===== src/rtl/fnd_pkg.sv =====
// Shared constants for the 4-digit common-anode FND display.
// Segment fonts are 7-bit {g,f,e,d,c,b,a}, active-low; the decimal point
// is handled separately by the top. Digit enables are active-low one-hot.
package fnd_pkg;

  localparam logic [6:0] FONT_0     = 7'h40;
  localparam logic [6:0] FONT_1     = 7'h79;
  localparam logic [6:0] FONT_2     = 7'h24;
  localparam logic [6:0] FONT_3     = 7'h30;
  localparam logic [6:0] FONT_4     = 7'h19;
  localparam logic [6:0] FONT_5     = 7'h12;
  localparam logic [6:0] FONT_6     = 7'h02;
  localparam logic [6:0] FONT_7     = 7'h78;
  localparam logic [6:0] FONT_8     = 7'h00;
  localparam logic [6:0] FONT_9     = 7'h10;
  localparam logic [6:0] FONT_BLANK = 7'h7F;

  // Full 8-bit pattern with the decimal point also dark.
  localparam logic [7:0] FONT_OFF   = 8'hFF;

  localparam logic [3:0] DIG_0      = 4'b1110;
  localparam logic [3:0] DIG_1      = 4'b1101;
  localparam logic [3:0] DIG_2      = 4'b1011;
  localparam logic [3:0] DIG_3      = 4'b0111;
  localparam logic [3:0] DIG_NONE   = 4'b1111;

endpackage


===== src/rtl/fnd_select_decoder.sv =====
// Combinational digit-select decoder.
// Ports:
//   i_sel   [1:0] : digit slot currently being scanned
//   i_en          : display enable; 0 turns every digit off
//   o_digit [3:0] : active-low one-hot digit enable (bit n = digit n)
module fnd_select_decoder
  import fnd_pkg::*;
(
  input  logic [1:0] i_sel,
  input  logic       i_en,
  output logic [3:0] o_digit
);

  always_comb begin
    o_digit = DIG_NONE;
    if (i_en) begin
      case (i_sel)
        2'd0: o_digit = DIG_0;
        2'd1: o_digit = DIG_1;
        2'd2: o_digit = DIG_2;
        2'd3: o_digit = DIG_3;
      endcase
    end
  end

endmodule


===== src/rtl/bcd_to_fnd_decoder.sv =====
// Time-multiplexed driver for a 4-digit common-anode 7-segment display.
// A prescaler divides i_clk by SCAN_DIV; each wrap advances the digit slot.
// Outputs are registered, so they follow select/input changes by one cycle.
// Ports:
//   i_clk          : system clock, rising edge
//   i_rst_n        : asynchronous active-low reset
//   i_en           : display enable; 0 blanks digits and segments
//   i_value [15:0] : four BCD digits, [3:0] = digit 0 (rightmost)
//   i_dp    [3:0]  : decimal point per digit, 1 = lit
//   o_digit [3:0]  : active-low one-hot digit enables
//   o_font  [7:0]  : active-low segments {dp,g,f,e,d,c,b,a}
module bcd_to_fnd_decoder
  import fnd_pkg::*;
#(
  parameter int unsigned SCAN_DIV = 100000
) (
  input  logic        i_clk,
  input  logic        i_rst_n,
  input  logic        i_en,
  input  logic [15:0] i_value,
  input  logic [3:0]  i_dp,
  output logic [3:0]  o_digit,
  output logic [7:0]  o_font
);

  localparam int unsigned CNT_W = (SCAN_DIV > 2) ? $clog2(SCAN_DIV) : 1;
  localparam logic [CNT_W-1:0] CNT_LAST = CNT_W'(SCAN_DIV - 1);

  logic [CNT_W-1:0] presc;
  logic [1:0]       sel;
  logic             tick;
  logic [3:0]       nibble;
  logic             dp_sel;
  logic [6:0]       seg;
  logic [3:0]       digit_dec;

  function automatic logic [6:0] bcd_to_seg(input logic [3:0] bcd);
    logic [6:0] s;
    case (bcd)
      4'd0:    s = FONT_0;
      4'd1:    s = FONT_1;
      4'd2:    s = FONT_2;
      4'd3:    s = FONT_3;
      4'd4:    s = FONT_4;
      4'd5:    s = FONT_5;
      4'd6:    s = FONT_6;
      4'd7:    s = FONT_7;
      4'd8:    s = FONT_8;
      4'd9:    s = FONT_9;
      default: s = FONT_BLANK;
    endcase
    return s;
  endfunction

  always_comb begin
    tick = (presc == CNT_LAST);
  end

  always_comb begin
    nibble = i_value[3:0];
    dp_sel = i_dp[0];
    case (sel)
      2'd0: begin nibble = i_value[3:0];   dp_sel = i_dp[0]; end
      2'd1: begin nibble = i_value[7:4];   dp_sel = i_dp[1]; end
      2'd2: begin nibble = i_value[11:8];  dp_sel = i_dp[2]; end
      2'd3: begin nibble = i_value[15:12]; dp_sel = i_dp[3]; end
    endcase
    seg = bcd_to_seg(nibble);
  end

  fnd_select_decoder u_sel_dec (
    .i_sel   (sel),
    .i_en    (i_en),
    .o_digit (digit_dec)
  );

  // Scan keeps running with i_en low so re-enabling resumes mid-scan.
  always_ff @(posedge i_clk or negedge i_rst_n) begin
    if (!i_rst_n) begin
      presc   <= '0;
      sel     <= '0;
      o_digit <= DIG_NONE;
      o_font  <= FONT_OFF;
    end else begin
      presc   <= tick ? '0 : presc + 1'b1;
      sel     <= tick ? sel + 2'd1 : sel;
      o_digit <= digit_dec;
      o_font  <= i_en ? {~dp_sel, seg} : FONT_OFF;
    end
  end

endmodule


===== config.mk =====
export PLATFORM = ihp-sg13g2
export DESIGN_NAME = bcd_to_fnd_decoder
export DESIGN_NICKNAME = d
export VERILOG_FILES = /design/src/rtl/fnd_pkg.sv /design/src/rtl/fnd_select_decoder.sv /design/src/rtl/bcd_to_fnd_decoder.sv
export SDC_FILE = /design/constraint.sdc
export NUM_CORES = 1
export LEC_CHECK = 0
export ABC_AREA = 0
export ABC_CLOCK_PERIOD_IN_PS = 1300
export BUFFER_PORTS_ARGS = -buffer_cell sg13g2_buf_1
export CAP_MARGIN = 5
export CORE_MARGIN = 20
export CORE_UTILIZATION = 53
export CTS_CLUSTER_SIZE = 4
export DETAILED_ROUTE_END_ITERATION = 10
export PLACE_DENSITY = 0.8
export SYNTH_ARGS = -nofsm -noshare
export SYNTH_HDL_FRONTEND = slang
export SYNTH_SLANG_ARGS = --single-unit

===== constraint.sdc =====
create_clock -name i_clk -period 1.3 [get_ports i_clk]
set_input_delay 0.13 -clock i_clk [delete_from_list [all_inputs] [get_ports i_clk]]
set_output_delay 0.13 -clock i_clk [all_outputs]
set_load 0.005 [all_outputs]

==> results.md, run 1 <==
* Status: finished, final reports clean
* Syn nets at 172
* Largest stage delay, worst path at 0.35 ns
* CP endpoint kind: flop
* Unique masters post-synth at 30
* Syn Inst Count at 149
* First-pass detailed-route iteration total at 4
* Worst r2r path cells at 5
* Hold depth at 2
* Worst-path clk slew at 0.03 ns
* Die ar. at 12900 sq um
* GRT overflow at 0
* Critical Path Source: sel[1]
* GRT Total Usage at 5.06%
* Worst skew pair latency at 0.21 ns
* R2R Setup Slk at 0.15 ns
* Critical path arrival at 1.24 ns
* Post-route clock period utilization at 88.5%
* Seq/Total Area, Yosys at 52.8%
* Fraction of layout cells with a size suffix above 1 at 6.97%
* # Taps at 0
* Final-report hold violation count at 0
* DRT antenna net count at 0
* PortBufs at 34
* Post-CTS Resized at 0
* Residual DRC at 0
* CTS tree: done
* Vias per cell at 5.80
* Power Total at 1.84 mW
* Slew at the pin closest to its max-slew limit at 0.242 ns
* Setup Total Neg Slack at 0 ns
* Cell Chain, Critical Path: mux4_1, buf_1, and2_1, a21oi_1, and2_1
* Most frequent CP cell: and2_1
* Cell Count, Final, Fillers Out at 201
* Max-fanout violation count at 0
* CTS HTree Levels at 3
* Min Hold Slack at 0.144 ns
* CTS Sinks at 31
* N_diodes at 0
* Area of the core at 5000 sq um
* Power density cells at 566 nW/um^2
* Leakage at 128 nW
* # rows at 18
* Hold_sp: i_en
* Post-DP HPWL at 3.70 mm
* RSZ-0062 raised after global routing: false
* Largest net degree at the start of global routing at 9
* Crit Path Class: reg2reg
* Die width at 114 microns
* Placed Instances at 191
* Min-delay worst type: in2reg
* Clock Path Buffers at 2
* Drt total wl at 4.58 mm
* Initial antenna violation count at 0
* Post-DR wirelength/cell at 22.8 microns
* R2r endpoint: o_font[6]
* Global-route wire length before repair at 7.03 mm
* Num ports at 35
* Final Skew at 0.00245 ns
* NumNets Final at 225
* Peak supply drop at 2270 uV
* Initial core utilization at 57.5%
* Critical Path RT at 1.39 ns
* CTS buffer count at 9
* Rel. slew slack at 90.3%
* Fin. max-slew vios at 0
* Syn. warnings at 1
* Syn avg cell area at 19.3 sq um
* Area delta synth->final at 12.9%
* Fmax at 869 MHz
* Die Y at 114 microns
* Postcts setup bufs at 0
* Routability cong. at 0.595
* Vias after detailed routing at 1166
* Endpoint, Worst Hold: o_font[5]
* Final setup fails at 0
* Minimum clock period at 1.15 ns
* Mapped Area at 2870 sq um
* Startpoint types: flop
* Hold_buf cts at 0
* Vias in the first global route at 1131
* CP max stage cell: mux4_1
* Max_cap viols at 0
* Yosys reg bits at 31
* Crit Path Max Fanout at 6
* Reg-to-reg startpoint: sel[1]
* Root Driver: buf_4
* Starting DRT DRC Count at 38
[state kept, by name, indices dropped and copies added (netlist names)]
name	count
o_digit	4
sel	2
presc	17
o_font	8
[worst max-delay path, delay by kind of cell (launching register included)]
family / cells / cell delay, ns
simple gates: 2 / 0.18
buf+inv: 1 / 0.13
compound gates: 1 / 0.08
flops: 1 / 0.30
mux: 1 / 0.35
[synthesized netlist by cell type (all sizes together)]
cell	n	area share, %
nor4	3	1.5
o21ai	9	2.8
nor3	7	2.5
xnor2	8	4.0
and3	5	2.2
xor2	8	4.0
buf	5	3.7
nor2	8	2.1
nand2	4	1.0
nor2b	3	0.95
and2	8	2.5
nand2b	2	0.63
dfrbpq	31	53
or2	1	0.32
nand3	3	0.95
nand4	7	2.7
mux4	5	6.6
a21oi	6	2.1
a21o	1	0.44
or3	1	0.44
inv	21	4.0
and4	3	1.5
[how the worst max path moves through the flow]
stage	end	cells past startpoint
final	o_font[6]	5
after CTS	o_font[3]	4
after global placement	o_font[3]	4
after global routing	o_font[6]	5
after detailed placement	o_font[3]	4
after floorplan	o_font[3]	6
[kinds of logic (layout without fill, tap and decap cells)]
group / count (synthesis) / after routing / synth area share [%]
DFF: 31 / 31 / 52.8
AOI/OAI and AO/OA: 16 / 16 / 5.37
xor gates and xnor gates: 16 / 16 / 8.08
muxes: 5 / 5 / 6.63
and+or+nand+nor: 55 / 55 / 19.3
buffers and inverters: 26 / 78 / 7.77
[placed cells by master, fill, tap and decap left out, drive strengths merged]
| cell | n |
|---|---|
| or3 | 1 |
| nor3 | 7 |
| nand2 | 4 |
| nand4 | 7 |
| xnor2 | 8 |
| and2 | 8 |
| nor4 | 3 |
| and4 | 3 |
| a21oi | 6 |
| inv | 22 |
| dfrbpq | 31 |
| nand2b | 2 |
| and3 | 5 |
| nor2b | 3 |
| nand3 | 3 |
| or2 | 1 |
| nor2 | 8 |
| o21ai | 9 |
| xor2 | 8 |
| mux4 | 5 |
| buf | 56 |
| a21o | 1 |
[through the flow]
| step | area (sq um) | setup slack, ns | util [%] |
|---|---|---|---|
| final | 3240 | 0.149 | 64.9 |
| after global routing | 3240 | 0.0842 | 64.9 |
| after CTS | 3240 | 0.149 | 64.9 |
| after detailed placement | 3110 | 0.169 | 62.2 |
| after global placement | 3110 | 0.189 | 62.2 |
| after floorplan | 2870 | 0.247 | - |
[power breakdown]
part	switching, mW	total [mW]	internal [mW]
clock network	0.198	0.453	0.254
registers	0.00221	1.30	1.29
logic	0.0478	0.0871	0.0392
[area by class of cell]
cell class | instances | area [sq um]
sequential | 31 | 1520
fill | 241 | 1750
clock inverter | 1 | 5.44
clock buffer | 9 | 131
inverter | 21 | 116
multi-input combinational | 92 | 1130
timing repair buffer | 47 | 341
[layer usage]
layer	routed length (microns)	global-route usage (%)	share of wire (%)	vias up
Metal5	0	0	0	-
Metal4	73	0	1.6	0
Metal3	1860	7.13	41	22
Metal2	2650	14.0	58	505
Metal1	-	-	-	639
No activity file was read; power rests on OpenSTA's default activity.
==> inputs of run 2 (changes only) <==
CORE_UTILIZATION = 50   (was 53)
PLACE_DENSITY = 0.76   (was 0.8)
==> run 2 against run 1 <==
First-iteration DRC count is 47% higher. Via count is 4.2% higher. Cell area is 0.45% lower. Total power is 0.25% higher. Sequential power hardly changed. Clock skew is 0.0014 ns higher. Critical path type unchanged. Sequential share of layout area is 0.21 points higher. Clock-buffer cell count stayed put. Hold slack better by 0.0053 ns.
==> results.md, run 2 (synthesized netlist as in run 1, its figures left out) <==
* WL Metal3 at 2.16 mm
* Worst r2r path cells at 5
* Initial core utilization at 53.1%
* CTS HTree Levels at 3
* CTS buffer count at 9
* Final-report hold violation count at 0
* # rows at 19
* Fraction of layout cells with a size suffix above 1 at 7.04%
* Hold_buf cts at 0
* Post-CTS Resized at 0
* Critical Path Source: sel[1]
* Crit Path Max Fanout at 6
* Net Sw Frac at 13.8%
* DRT antenna net count at 0
* Slew at the pin closest to its max-slew limit at 0.218 ns
* Largest register FFs at 17
* Min-delay worst type: in2reg
* Num ports at 35
* Critical Path RT at 1.39 ns
* Worst-path clk slew at 0.04 ns
* Post-route clock period utilization at 93.5%
* N_diodes at 0
* PortBufs at 34
* Fmax at 823 MHz
* Routed Metal2 length at 2.63 mm
* Drt total wl at 4.92 mm
* GRT Total Usage at 5.24%
* Routability cong. at 0.622
* Max_cap viols at 0
* Crit Path Class: reg2reg
* # Taps at 0
* Die width at 116 microns
* NumNets Final at 223
* Max-fanout violation count at 0
* Vias in the first global route at 1213
* Final setup fails at 0
* Crit path to: o_font[0]
* Startpoint types: flop
* DR WL Metal4 at 142 microns
* Worst skew pair latency at 0.21 ns
* Largest regs: presc (17), o_font (8), o_digit (4)
* Vias per cell at 6.11
* Power density cells at 570 nW/um^2
* CTS Sinks at 31
* Finished Core Util at 59.7%
* Vias after detailed routing at 1215
* Root Driver: buf_4
* Setup Total Neg Slack at 0 ns
* Residual DRC at 0
* Starting DRT DRC Count at 56
* Power Internal at 1.59 mW
* Die ar. at 13400 sq um
* CTS tree: done
* GRT overflow at 0
* Clock Path Buffers at 2
* Largest net degree at the start of global routing at 9
* Comb pwr share at 4.8%
* Area delta synth->final at 12.4%
* Clock power frac at 24.7%
* Post-DR wirelength/cell at 24.7 microns
* R2R Setup Slk at 0.08 ns
* Most frequent cells in the layout: 45 x buf_1, 31 x dfrbpq_1, 21 x inv_1, 9 x o21ai_1, 9 x buf_4
* Critical path arrival at 1.30 ns
* Initial antenna violation count at 0
* RSZ-0062 raised after global routing: false
* CP endpoint kind: flop
* Switching power total at 0.254 mW
* Peak supply drop at 4490 uV
* Leakage at 153 nW
* Status: finished, final reports clean
* Largest Register: presc
* Final Skew at 0.00383 ns
* First-pass detailed-route iteration total at 4
* Die Y at 116 microns
* R2r endpoint: o_font[0]
* Area of the core at 5410 sq um
* Global-route wire length before repair at 7.78 mm
* Postcts setup bufs at 0
* Most common cell after layout, fill and taps aside: buf_1
* Rel. slew slack at 91.3%
* Minimum clock period at 1.22 ns
* Reg power frac at 70.4%
* Reg-to-reg startpoint: sel[1]
* Fin. max-slew vios at 0
* Post-DP HPWL at 4.04 mm
run 2: layout make-up:
type	instances	area, sq um
fillers	275	2180
flip-flops and latches	31	1520
clock inverters	1	5.44
multi-input cells	92	1130
clock buffers	9	131
repair buffers	45	327
inverters	21	116
run 2: power groups by stage:
stage	sequential (mW)	combinational, mW	clock (mW)
after floorplan	1.31	0.0390	0
after global placement	1.31	0.0828	0
after detailed placement	1.31	0.0892	0
after CTS	1.30	0.0892	0.471
after global routing	1.30	0.0988	0.509
final	1.30	0.0892	0.455
run 2: routing by layer:
layer / GRT usage, % / up-vias / part of all wire, %
Metal4: 0 / 0 / 2.9
Metal3: 8.03 / 33 / 44
Metal5: 0 / - / 0
Metal1: - / 634 / -
Metal2: 13.7 / 548 / 53
run 2: through the flow:
step / power, mW / hold WS [ns] / setup slack [ns] / area (sq um) / cells
finish: 1.84 / 0.150 / 0.0848 / 3230 / 199
global route: 1.90 / 0.138 / 0.0186 / 3230 / 199
CTS: 1.86 / 0.143 / 0.116 / 3230 / 199
detailed placement: 1.40 / 0.272 / 0.137 / 3090 / 189
global placement: 1.39 / 0.270 / 0.183 / 3090 / 189
floorplan: 1.35 / 0.217 / 0.247 / 2870 / 149
run 2: worst max-delay path, stage by stage, from the launching register on:
cell,delay (ns)
dfrbpq_1,0.30
mux4_1,0.32
buf_1,0.14
and2_1,0.11
o21ai_1,0.13
a21oi_1,0.09
run 2: worst min-delay path by stage:
| stage | from | endpoint | slack [ns] | cells past startpoint |
|---|---|---|---|---|
| global route | i_en | o_font[7] | 0.14 | 2 |
| CTS | i_en | o_font[7] | 0.14 | 2 |
| floorplan | i_en | o_font[7] | 0.22 | 1 |
| finish | i_en | o_font[7] | 0.15 | 2 |
| detailed placement | presc[3] | presc[3] | 0.27 | 1 |
| global placement | presc[3] | presc[3] | 0.27 | 1 |
==> inputs of run 3 (changes only) <==
MAX_ROUTING_LAYER = Metal4   (was default)
==> run 3 against run 2 <==
Register-to-register slack better by 0.02 ns. Utilization unchanged. Sequential power about the same. Clock skew barely moved. First-iteration DRC count fell by 13%. Worst setup slack improved by 0.016 ns. Largest power group unchanged. Highest routed layer unchanged.
==> results.md, run 3 (synthesized netlist as in run 1, its figures left out) <==
* Status: finished, final reports clean
* Startpoint types: flop
* Initial core utilization at 53.1%
* CTS tree: done
* Critical Path RT at 1.39 ns
* Hold_buf cts at 0
* DP Worst Slack at 0.137 ns
* Max-fanout violation count at 0
* Routed Metal2 length at 2.62 mm
* NumNets Final at 223
* Critical path arrival at 1.29 ns
* Routability cong. at 0.783
* WL Metal3 at 2.17 mm
* Fmax at 834 MHz
* CTS HTree Levels at 3
* Clock Path Buffers at 2
* RSZ-0062 raised after global routing: false
* CTS Sinks at 31
* Starting DRT DRC Count at 49
* Worst skew pair latency at 0.21 ns
* Power density cells at 571 nW/um^2
* Fraction of layout cells with a size suffix above 1 at 7.04%
* Final Skew at 0.00358 ns
* CTS buffer count at 9
* Crit Path Max Fanout at 6
* Switching power total at 0.257 mW
* Final worst setup slack at 0.100 ns
* Peak supply drop at 4510 uV
* Residual DRC at 0
* Power Internal at 1.59 mW
* DR WL Metal4 at 118 microns
* Post-DP HPWL at 4.04 mm
* Largest register FFs at 17
* Min-delay worst type: in2reg
* Die ar. at 13400 sq um
* Rel. slew slack at 91.3%
* GRT overflow at 0
* Vias after detailed routing at 1227
* Area of the core at 5410 sq um
* Leakage at 153 nW
* Worst-path clk slew at 0.04 ns
* Comb pwr share at 4.8%
* Post-route clock period utilization at 92.3%
* Die width at 116 microns
* CP endpoint kind: flop
* Slew at the pin closest to its max-slew limit at 0.218 ns
* Post-CTS Resized at 0
* Postcts setup bufs at 0
* Final setup fails at 0
* Vias in the first global route at 1220
* Post-DR wirelength/cell at 24.7 microns
* DRT antenna net count at 0
* Cell Count, Final, Fillers Out at 199
* Clock power frac at 24.8%
* Num ports at 35
* Setup Total Neg Slack at 0 ns
* Largest regs: presc (17), o_font (8), o_digit (4)
* Top sig layer: Metal4
* Largest net degree at the start of global routing at 9
* PortBufs at 34
* Root Driver: buf_4
* Area delta synth->final at 12.4%
* Crit Path Class: reg2reg
* Largest Register: presc
* GRT Total Usage at 7.32%
* Most common cell after layout, fill and taps aside: buf_1
* Most frequent cells in the layout: 45 x buf_1, 31 x dfrbpq_1, 21 x inv_1, 9 x o21ai_1, 9 x buf_4
* # rows at 19
* Die Y at 116 microns
* Final-report hold violation count at 0
* # Taps at 0
* Max_cap viols at 0
* Global-route wire length before repair at 7.80 mm
* Net Sw Frac at 13.9%
* Reg power frac at 70.3%
* Minimum clock period at 1.20 ns
* Fin. max-slew vios at 0
* Initial antenna violation count at 0
* First-pass detailed-route iteration total at 4
* Drt total wl at 4.91 mm
* Placed Instances at 189
* Vias per cell at 6.17
* N_diodes at 0
==> run 3: cell counts in the layout (fill, tap and decap cells not counted) <==
Identical to the previous run, type by type.
==> run 3: routing by layer <==
metal	vias up	global-route usage, %
Metal5	-	-
Metal4	0	0
Metal3	27	8.00
Metal2	564	13.7
Metal1	636	-
==> run 3: layout make-up <==
| cell class | instances | area (sq um) |
|---|---|---|
| Fill cell | 275 | 2180 |
| Sequential cell | 31 | 1520 |
| Multi-Input combinational cell | 92 | 1130 |
| Timing Repair Buffer | 45 | 327 |
| Clock buffer | 9 | 131 |
| Inverter | 21 | 116 |
| Clock inverter | 1 | 5.44 |
==> run 3: power groups by stage <==
| stage | clock [mW] | sequential [mW] | combinational, mW |
|---|---|---|---|
| after detailed placement | 0 | 1.31 | 0.0892 |
| after CTS | 0.471 | 1.30 | 0.0892 |
| after global placement | 0 | 1.31 | 0.0828 |
| after floorplan | 0 | 1.31 | 0.0390 |
| after global routing | 0.510 | 1.30 | 0.0988 |
| final | 0.458 | 1.30 | 0.0892 |
==> run 3: worst paths after layout <==
check	start	endpoint	slack, ns	cells past startpoint
hold reg to reg	presc[3]	presc[3]	0.28	1
max in group asynchronous	i_rst_n	presc[14]	0.78	2
setup / recovery	sel[1]	o_font[0]	0.10	5
hold / removal	i_en	o_font[7]	0.15	2
setup reg to reg	sel[1]	o_font[0]	0.10	5
min in group asynchronous	i_rst_n	presc[16]	0.23	1
==> run 3: metrics by stage <==
step | cell area (sq um) | hold WS [ns] | utilization (%) | total power [mW]
6_report | 3230 | 0.148 | 59.7 | 1.84
5_1_grt | 3230 | 0.138 | 59.7 | 1.90
4_1_cts | 3230 | 0.143 | 59.7 | 1.86
3_5_place_dp | 3090 | 0.272 | 57.2 | 1.40
3_3_place_gp | 3090 | 0.270 | 57.2 | 1.39
2_1_floorplan | 2870 | 0.217 | - | 1.35
==> run 3: critical path: stages, from the launching register on <==
cell	delay [ns]
dfrbpq_1	0.30
mux4_1	0.32
buf_1	0.14
and2_1	0.11
o21ai_1	0.12
a21oi_1	0.08
